<file path="src/rtl/cook_timer.sv">
// Cook-time down-counter for the microwave controller's heat/done handshake.
// It counts a loaded tick count down while Heat is high and raises done at zero.
module cook_timer #(
  parameter int TICK_DIV = 4,
  parameter int TIME_W   = 8,
  parameter int MAX_TIME = 200
) (
  input  logic              clk,
  input  logic              sys_reset,
  input  logic              load,
  input  logic [TIME_W-1:0] time_in,
  input  logic              Heat,
  input  logic              Error,
  output logic              done,
  output logic [TIME_W-1:0] remaining,
  output logic              running,
  output logic              sat
);

  localparam int PRE_W = (TICK_DIV > 1) ? $clog2(TICK_DIV) : 1;
  localparam logic [PRE_W-1:0]  PRE_LAST = PRE_W'(TICK_DIV - 1);
  localparam logic [PRE_W-1:0]  PRE_ONE  = PRE_W'(1);
  localparam logic [TIME_W-1:0] MAX_T    = TIME_W'(MAX_TIME);
  localparam logic [TIME_W-1:0] TIME_ONE = TIME_W'(1);

  typedef enum logic [2:0] {
    IDLE,
    ARMED,
    RUN,
    PAUSE,
    FINISH
  } state_t;

  state_t            state, state_next;
  logic [PRE_W-1:0]  prescaler, prescaler_next;
  logic [TIME_W-1:0] remaining_next;
  logic              sat_next;
  logic              load_ok;

  function automatic logic [TIME_W-1:0] clamp_time(input logic [TIME_W-1:0] t);
    return (t > MAX_T) ? MAX_T : t;
  endfunction

  function automatic logic is_clamped(input logic [TIME_W-1:0] t);
    return (t > MAX_T);
  endfunction

  always_comb begin
    state_next     = state;
    prescaler_next = prescaler;
    remaining_next = remaining;
    sat_next       = sat;
    load_ok        = load && (time_in != '0);

    if (Error) begin
      state_next     = IDLE;
      prescaler_next = '0;
      remaining_next = '0;
    end else begin
      case (state)
        IDLE: begin
          if (load_ok) begin
            state_next     = ARMED;
            remaining_next = clamp_time(time_in);
            sat_next       = is_clamped(time_in);
          end
        end
        ARMED: begin
          if (load_ok) begin
            remaining_next = clamp_time(time_in);
            sat_next       = is_clamped(time_in);
          end
          if (Heat) begin
            state_next     = RUN;
            prescaler_next = '0;
          end
        end
        RUN: begin
          // A Heat drop on the terminal prescaler cycle pauses without ticking.
          if (!Heat) begin
            state_next = PAUSE;
          end else if (prescaler == PRE_LAST) begin
            prescaler_next = '0;
            if (remaining != '0) begin
              remaining_next = remaining - TIME_ONE;
              if (remaining == TIME_ONE) state_next = FINISH;
            end
          end else begin
            prescaler_next = prescaler + PRE_ONE;
          end
        end
        PAUSE: begin
          if (load_ok) begin
            remaining_next = clamp_time(time_in);
            sat_next       = is_clamped(time_in);
          end
          if (Heat) state_next = RUN;
        end
        FINISH: begin
          remaining_next = '0;
          if (!Heat) state_next = IDLE;
        end
        default: begin
          state_next     = IDLE;
          prescaler_next = '0;
          remaining_next = '0;
        end
      endcase
    end
  end

  // done/running are registered copies of the next-state decode.
  always_ff @(posedge clk) begin
    if (sys_reset) begin
      state     <= IDLE;
      prescaler <= '0;
      remaining <= '0;
      sat       <= 1'b0;
      done      <= 1'b0;
      running   <= 1'b0;
    end else begin
      state     <= state_next;
      prescaler <= prescaler_next;
      remaining <= remaining_next;
      sat       <= sat_next;
      done      <= (state_next == FINISH);
      running   <= (state_next == RUN);
    end
  end

endmodule
</file>
<file path="config.mk">
export PLATFORM = ihp-sg13g2
export DESIGN_NAME = cook_timer
export DESIGN_NICKNAME = d
export VERILOG_FILES = /design/src/rtl/cook_timer.sv
export SDC_FILE = /design/constraint.sdc
export NUM_CORES = 1
export LEC_CHECK = 0
export BUFFER_PORTS_ARGS = -buffer_cell sg13g2_buf_2
export CAP_MARGIN = 20
export CORE_ASPECT_RATIO = 1.2
export CORE_MARGIN = 18
export CORE_UTILIZATION = 35
export DETAILED_ROUTE_END_ITERATION = 8
export MAX_ROUTING_LAYER = Metal4
export SYNTH_ARGS = -nofsm -noshare
export SYNTH_HDL_FRONTEND = slang
export SYNTH_SLANG_ARGS = --single-unit
</file>
<file path="constraint.sdc">
create_clock -name clk -period 1.1 [get_ports clk]
set_clock_uncertainty 0.05 [all_clocks]
set_input_delay 0.055 -clock clk [delete_from_list [all_inputs] [get_ports clk]]
set_output_delay 0.055 -clock clk [all_outputs]
set_load 0.1 [all_outputs]
</file>
<file path="ihp-sg13g2_excerpts/config.mk">
# Some lines of ihp-sg13g2/config.mk
# The design's config.mk overrides what is set with ?=.
export DONT_USE_CELLS += \
sg13g2_lgcp_1 \
sg13g2_sighold \
sg13g2_slgcp_1 \
sg13g2_dfrbp_2
export IO_PLACER_V ?= Metal2
export IO_PLACER_H ?= Metal3
export MIN_ROUTING_LAYER    ?= Metal2
export MAX_ROUTING_LAYER    ?= Metal5
</file>
<file path="ihp-sg13g2_excerpts/tech.lef">
# Some lines of ihp-sg13g2/lef/sg13g2_tech.lef
LAYER Metal1
  TYPE ROUTING ;
  DIRECTION HORIZONTAL ;
  PITCH 0.42 ;
  WIDTH 0.16 ;
END Metal1
LAYER Metal2
  TYPE ROUTING ;
  DIRECTION VERTICAL ;
  PITCH 0.48 ;
  WIDTH 0.20 ;
END Metal2
LAYER Metal3
  TYPE ROUTING ;
  DIRECTION HORIZONTAL ;
  PITCH 0.42 ;
  WIDTH 0.20 ;
END Metal3
LAYER Metal4
  TYPE ROUTING ;
  DIRECTION VERTICAL ;
  PITCH 0.48 ;
  WIDTH 0.20 ;
END Metal4
LAYER Metal5
  TYPE ROUTING ;
  DIRECTION HORIZONTAL ;
  PITCH 0.42 ;
  WIDTH 0.20 ;
END Metal5
# Some lines of ihp-sg13g2/lef/sg13g2_stdcell.lef
SITE CoreSite
  CLASS CORE ;
  SIZE 0.48 BY 3.78 ;
END CoreSite
</file>
<file path="ihp-sg13g2_excerpts/setRC.tcl">
# Some lines of ihp-sg13g2/setRC.tcl
# Resistance in kohm and capacitance in pF, per um of wire. Final timing uses extracted values instead.
set_layer_rc -layer Metal2 -resistance 2.53519E-03 -capacitance 1.69121E-04
set_layer_rc -layer Metal3 -resistance 1.54329E-03 -capacitance 1.82832E-04
set_layer_rc -layer Metal4 -resistance 6.31424E-04 -capacitance 1.66454E-04
set_layer_rc -layer Metal5 -resistance 6.84051E-04 -capacitance 8.57431E-05
set_wire_rc -signal -resistance 2.07259E-03 -capacitance 1.73072E-04
set_wire_rc -clock -resistance 2.48603E-03 -capacitance 1.44812E-04
</file>
<file path="ihp-sg13g2_excerpts/cells.lib">
/* An excerpt, not the whole library; the values are those that the flow read. Cells: for some kinds
   of gate, the type with the most instances after synthesis. It also covers part of the worst setup
   path after synthesis. Some of that path's arcs have their delay table, with only the index points
   near the path's slews and loads. Where several tables fit an arc's edges, the slowest sets its
   delay; tables that set no delay on this path are left out. The other tables are samples, cut to
   their first index points. Other cells, attributes and tables are omitted. */
/* ihp-sg13g2/lib/sg13g2_stdcell_typ_1p20V_25C.lib */
library (sg13g2_stdcell_typ_1p20V_25C) {
  delay_model : table_lookup;
  capacitive_load_unit (1,pf);
  leakage_power_unit : "1pW";
  time_unit : "1ns";
  voltage_unit : "1V";
  nom_temperature : 25;
  nom_voltage : 1.2;
  operating_conditions (sg13g2_stdcell_typ_1p20V_25C) {
    process : 1;
    temperature : 25;
    voltage : 1.2;
  }
  lu_table_template (TIMING_DELAY_7x7ds1) {
    variable_1 : input_net_transition;
    variable_2 : total_output_net_capacitance;
  }
  power_lut_template (passive_POWER_7x1ds1) {
    variable_1 : input_transition_time;
  }
  cell (sg13g2_a22oi_1) {
    area : 10.8486;
    cell_leakage_power : 138.865;
    pin (Y) {
      direction : "output";
      function : "!((A1*A2)+(B1*B2))";
      max_capacitance : 0.3;
      timing () {
        related_pin : "A1";
        timing_sense : negative_unate;
        timing_type : combinational;
        when : "(A2 * B1)";
        cell_rise (TIMING_DELAY_7x7ds1) {
          index_1 ("0.0186, 0.0966, 0.174");
          index_2 ("0.001, 0.0234");
          values ( \
            "0.0540753, 0.18555", \
            "0.082028, 0.218856", \
            "0.0986505, 0.246579" \
          );
        }
      }
    }
    pin (A1) {
      direction : "input";
      capacitance : 0.00310361;
    }
    pin (A2) {
      direction : "input";
      capacitance : 0.00309569;
    }
    pin (B1) {
      direction : "input";
      capacitance : 0.00303787;
    }
    pin (B2) {
      direction : "input";
      capacitance : 0.00301539;
    }
  }
  cell (sg13g2_and2_1) {
    area : 9.072;
    pin (X) {
      direction : "output";
      function : "(A*B)";
      max_capacitance : 0.3;
      timing () {
        related_pin : "B";
        timing_sense : positive_unate;
        timing_type : combinational;
        cell_fall (TIMING_DELAY_7x7ds1) {
          index_1 ("0.0186, 0.0966");
          index_2 ("0.001, 0.0234, 0.039");
          values ( \
            "0.0614448, 0.117965, 0.153018", \
            "0.0973659, 0.155017, 0.190214" \
          );
        }
      }
    }
    pin (A) {
      direction : "input";
      capacitance : 0.00254256;
    }
    pin (B) {
      direction : "input";
      capacitance : 0.00253612;
    }
  }
  cell (sg13g2_buf_4) {
    area : 14.5152;
    pin (X) {
      direction : "output";
      function : "A";
      max_capacitance : 1.2;
      timing () {
        related_pin : "A";
        timing_sense : positive_unate;
        timing_type : combinational;
        cell_rise (TIMING_DELAY_7x7ds1) {
          index_1 ("0.0186, 0.0966, 0.174");
          index_2 ("0.001, 0.0936");
          values ( \
            "0.0708627, 0.146472", \
            "0.112562, 0.189354", \
            "0.142069, 0.221334" \
          );
        }
      }
    }
    pin (A) {
      direction : "input";
      capacitance : 0.00370215;
    }
  }
  cell (sg13g2_dfrbpq_1) {
    area : 48.9888;
    cell_leakage_power : 510.516;
    pin (Q) {
      direction : "output";
      function : "IQ";
      max_capacitance : 0.3;
      timing () {
        related_pin : "CLK";
        timing_sense : non_unate;
        timing_type : rising_edge;
        cell_rise (TIMING_DELAY_7x7ds1) {
          index_1 ("0.0186, 0.0966");
          index_2 ("0.108, 0.18, 0.3");
          values ( \
            "0.456284, 0.655461, 0.98727", \
            "0.494267, 0.693571, 1.02603" \
          );
        }
      }
    }
    pin (CLK) {
      direction : "input";
      capacitance : 0.00276968;
      internal_power () {
        rise_power (passive_POWER_7x1ds1) {
          index_1 ("0.0186, 0.0966");
          values ( \
            "0.0110468, 0.0106605" \
          );
        }
      }
    }
    pin (D) {
      direction : "input";
      capacitance : 0.00141962;
    }
    pin (RESET_B) {
      direction : "input";
      capacitance : 0.00508666;
    }
    ff (IQ,IQN) {
      clear : "RESET_B'";
      clocked_on : "CLK";
      next_state : "D";
    }
  }
  cell (sg13g2_nor2_1) {
    area : 7.2576;
    cell_leakage_power : 82.9235;
    pin (Y) {
      direction : "output";
      function : "!(A+B)";
      max_capacitance : 0.3;
    }
    pin (A) {
      direction : "input";
      capacitance : 0.00304068;
    }
    pin (B) {
      direction : "input";
      capacitance : 0.00291906;
    }
  }
  cell (sg13g2_nor3_1) {
    area : 9.072;
    pin (Y) {
      direction : "output";
      function : "!(A+B+C)";
      max_capacitance : 0.3;
      timing () {
        related_pin : "B";
        timing_sense : negative_unate;
        timing_type : combinational;
        cell_rise (TIMING_DELAY_7x7ds1) {
          index_1 ("0.0186, 0.0966");
          index_2 ("0.001, 0.0234");
          values ( \
            "0.0713288, 0.270165", \
            "0.0964829, 0.298894" \
          );
        }
      }
    }
    pin (A) {
      direction : "input";
      capacitance : 0.00301098;
    }
    pin (B) {
      direction : "input";
      capacitance : 0.00302226;
    }
    pin (C) {
      direction : "input";
      capacitance : 0.00289876;
    }
  }
  cell (sg13g2_o21ai_1) {
    area : 9.072;
    cell_leakage_power : 126.64;
    pin (Y) {
      direction : "output";
      function : "!((A1+A2)*B1)";
      max_capacitance : 0.3;
    }
    pin (A1) {
      direction : "input";
      capacitance : 0.00337155;
    }
    pin (A2) {
      direction : "input";
      capacitance : 0.0033406;
    }
    pin (B1) {
      direction : "input";
      capacitance : 0.00320963;
    }
  }
}
</file>
== The excerpt's cells in the synthesized netlist ==
{| class="wikitable"
|+ Instances and area
! library cell !! count !! area (sq um)
|-
| dfrbpq_1 || 15 || 734.8
|-
| a22oi_1 || 11 || 119.3
|-
| o21ai_1 || 10 || 90.7
|-
| nor2_1 || 10 || 72.6
|-
| and2_1 || 8 || 72.6
|-
| nor3_1 || 8 || 72.6
|-
| buf_4 || 2 || 29.0
|-
| other types (22) || 59 || 642.3
|-
| all cells || 123 || 1,833.9
|}

== Cell delays on the worst setup path before layout ==
No wires, ideal clock.

* Kind: reg2reg
* Launch clock arrival: 0.0000 ns

{| class="wikitable"
|+ Arcs
! library cell !! timing arc !! edge in and out !! input slew (ns) !! fanout !! load capacitance (pF) !! cell delay (ns)
|-
| dfrbpq_1 || CLK->Q || rise->rise || 0.0000 || 2 || 0.1087 || 0.4492
|-
| buf_8 || A->X || rise->rise || 0.4451 || 10 || 0.0309 || 0.1855
|-
| nor2b_2 || A->Y || rise->fall || 0.0469 || 3 || 0.0084 || 0.0377
|-
| and2_1 || B->X || fall->fall || 0.0322 || 1 || 0.0036 || 0.0742
|-
| buf_4 || A->X || fall->fall || 0.0233 || 9 || 0.0274 || 0.0830
|-
| a22oi_1 || A1->Y || fall->rise || 0.0357 || 1 || 0.0039 || 0.0771
|-
| buf_4 || A->X || rise->rise || 0.0782 || 6 || 0.0240 || 0.1217
|-
| buf_8 || A->X || rise->rise || 0.0431 || 10 || 0.0315 || 0.0797
|-
| nor2_1 || B->Y || rise->fall || 0.0302 || 1 || 0.0030 || 0.0301
|-
| nor3_1 || B->Y || fall->rise || 0.0898 || 1 || 0.0014 || 0.0980
|}

* Arrival: 1.2363 ns
* Data required time: 0.9197 ns
* Setup slack: -0.3166 ns

==> impl_metrics.py <==
metrics = {
    "cells_and_area": {
        "layout_common_cells": "buf_1, buf_2, tiehi",
        "final_area_sq_mm": 0.00257,
        "nets": 213,
        "drive_above_1_share_pct": 29.4,
        "n_antenna_cell": 0,
        "mostFrequentLayoutCell": "buf_1",
        "areaGrowthSynthToFinish_pct": 40.4,
    },
    "synth": {
        "yosysWarnings": 1,
        "avgSynthCellArea_sq_um": 14.9,
        "ys_seq_area_share_pct": 40.1,
        "synth_cells": 123,
        "ys_seq_elements": 15,
        "netlist_area_sq_mm": 0.00183,
        "yosysUniqueCellTypes": 29,
    },
    "power_and_ir_drop": {
        "pwr_density_cell_mw_per_mm2": 525,
        "ir_worst_vdd_v": 0.00562,
        "switching_share_pct": 22.5,
        "p_int_uw": 1050,
        "power_frac_clock_pct": 25.0,
        "comb_power_share_pct": 18.0,
        "p_sw_uw": 304,
        "p_leak_uw": 0.159,
        "seqPwrFrac_pct": 57.0,
    },
    "global_route": {
        "grt_overflow": 0,
        "grt_pass1_vias": 1155,
        "grt_pass1_wl_microns": 7000,
        "antenna_found_initial": 0,
        "grt_max_degree": 9,
        "groute.usage.overall_pct": 7.36,
    },
    "sta": {
        "drv_slew": 0,
        "final-setup-viol-count": 1,
        "worst_pin_slew_ps": 215,
        "tns_ps": -31.1,
        "whs_ps": 76.8,
        "drv_fanout": 0,
        "timing.final.crit_share_pct": 103,
        "rsz0062_at_grt": "true",
        "period_needed_ps": 1130,
        "clock.fmax_ghz": 0.884,
        "hold_violations": 0,
        "fin_ws_ps": -31.1,
        "relSlewSlack_pct": 91.4,
    },
    "clock_tree": {
        "cts_sinks": 15,
        "clock_latency_ps": 180,
        "root_buffer": "buf_4",
        "htreeDepth": 2,
        "numCtsBuffers": 5,
        "cts_tree": "done",
        "path_clk_slew_ps": 40,
        "cts.path.max_buffers": 2,
    },
    "placement": {
        "gp_congestion": 0.641,
        "post_dp_cell_area_sq_mm": 0.00228,
        "post-dp-hpwl_microns": 3360,
        "pre_cts_ws_ps": -131,
        "io_buffers": 23,
    },
    "die": {
        "die_x_microns": 102,
        "start_util_pct": 36.9,
        "core_area_sq_mm": 0.00497,
        "die_area_sq_mm": 0.0118,
        "num_io_pins": 24,
        "rows": 20,
        "nWellTaps": 0,
        "die_h_microns": 115,
    },
    "setup_path": {
        "worstPathMaxFanout": 3,
        "cp.required_ps": 1110,
        "crit_arrival_ps": 1140,
        "endpoint_kind": "flip-flop",
        "critPathKind": "reg -> reg",
        "critPathLaunchType": "flip-flop",
    },
    "run_status": {
        "violations": "negative setup slack",
        "status": "finished, violations left",
    },
    "detailed_routing": {
        "via_per_inst": 5.56,
        "via_count": 1117,
        "wirelength_microns": 4390,
        "drt_iter0_markers": 108,
        "wire_per_inst_microns": 21.8,
        "drc": 0,
        "first_pass_iters": 4,
        "ant_nets": 0,
    },
    "hold_path": {
        "hold_path.class": "in -> reg",
    },
    "flow_run": {
        "max_cap_viol_count": 0,
    },
}
[final cells by class]
cell class	instances	area, sq um
fillers	307	2400
clock buffers	7	87.1
tie cells	15	109
flip-flops and latches	15	753
clock inverters	1	5.44
multi-input cells	95	1070
repair buffers	61	510
inverters	7	38.1
[state kept, by name (all words and copies together) (netlist names)]
| register | cells |
|---|---|
| done | 1 |
| prescaler | 2 |
| remaining | 8 |
| running | 1 |
| sat | 1 |
| state | 2 |
[cells in the mapped netlist (all sizes together)]
library cell / count / area, sq um
xor2: 3 / 43.5
a221oi: 1 / 14.5
nand2b: 2 / 18.1
nor2b: 6 / 58.1
nor2: 11 / 83.5
or4: 4 / 58.1
buf: 5 / 83.5
mux2: 2 / 36.3
dfrbpq: 15 / 735
and2: 8 / 72.6
inv: 7 / 38.1
a21oi: 6 / 54.4
a21o: 3 / 38.1
nor3: 8 / 72.6
or2: 2 / 18.1
nand2: 4 / 29.0
nand3: 2 / 18.1
a22oi: 11 / 119
nor4: 7 / 76.2
xnor2: 2 / 29.0
or3: 1 / 12.7
tiehi: 1 / 7.26
nand3b: 1 / 12.7
and4: 1 / 14.5
o21ai: 10 / 90.7
[logic make-up after synthesis]
logic type / count (synthesis) / synth area share (%)
AND/OR/NAND/NOR: 57 / 29.7
XOR/XNOR: 5 / 3.96
AO/OA/AOI/OAI: 31 / 17.3
multiplexers: 2 / 1.98
buffers and inverters: 12 / 6.63
flip-flops: 15 / 40.1
other: 1 / 0.396
[power by group through the flow]
stage	registers, uW	clock network [uW]	logic (uW)
5_1_grt	771	367	266
4_1_cts	769	346	226
6_report	770	337	243
3_3_place_gp	777	0	209
2_1_floorplan	830	0	95.9
3_5_place_dp	778	0	213
[through the flow]
| step | utilization, % | total power (uW) | std cells |
|---|---|---|---|
| finish | 51.8 | 1350 | 201 |
| global route | 51.8 | 1400 | 201 |
| CTS | 49.3 | 1340 | 194 |
| detailed placement | 45.8 | 990 | 181 |
| global placement | 45.8 | 986 | 181 |
| floorplan | - | 925 | 137 |
[worst paths after layout]
kind           startpoint      endpoint  slack, ps  cells after the start
min                  Heat      state[1]         80                      3
min reg2reg      state[1]       running        290                      2
max reg2reg  remaining[3]  remaining[7]        -30                      6
max          remaining[3]  remaining[7]        -30                      6
[worst max-delay path, stage by stage (launching register included)]
cell,delay [ps]
dfrbpq_2,190
or4_1,260
buf_2,110
nor4_2,100
xor2_1,140
a22oi_1,80
a21oi_1,80
[routing by layer]
| metal | routed length [microns] | share of wire, % | up-vias | track usage (%) |
|---|---|---|---|---|
| Metal5 | 0 | 0 | - | - |
| Metal4 | 266 | 6.1 | 0 | 0.487 |
| Metal3 | 1710 | 39 | 40 | 7.15 |
| Metal2 | 2410 | 55 | 479 | 14.5 |
| Metal1 | - | - | 598 | - |
[repair_timing]
action	in CTS	in global routing
setup buffers	4	7
cloned	0	0
resized for setup	5	13
hold endpoints to repair	1	0
hold buffers	1	0
pin swaps	5	8
setup endpoints to repair	10	10
Note: power is estimated with default switching activity, not from simulation.
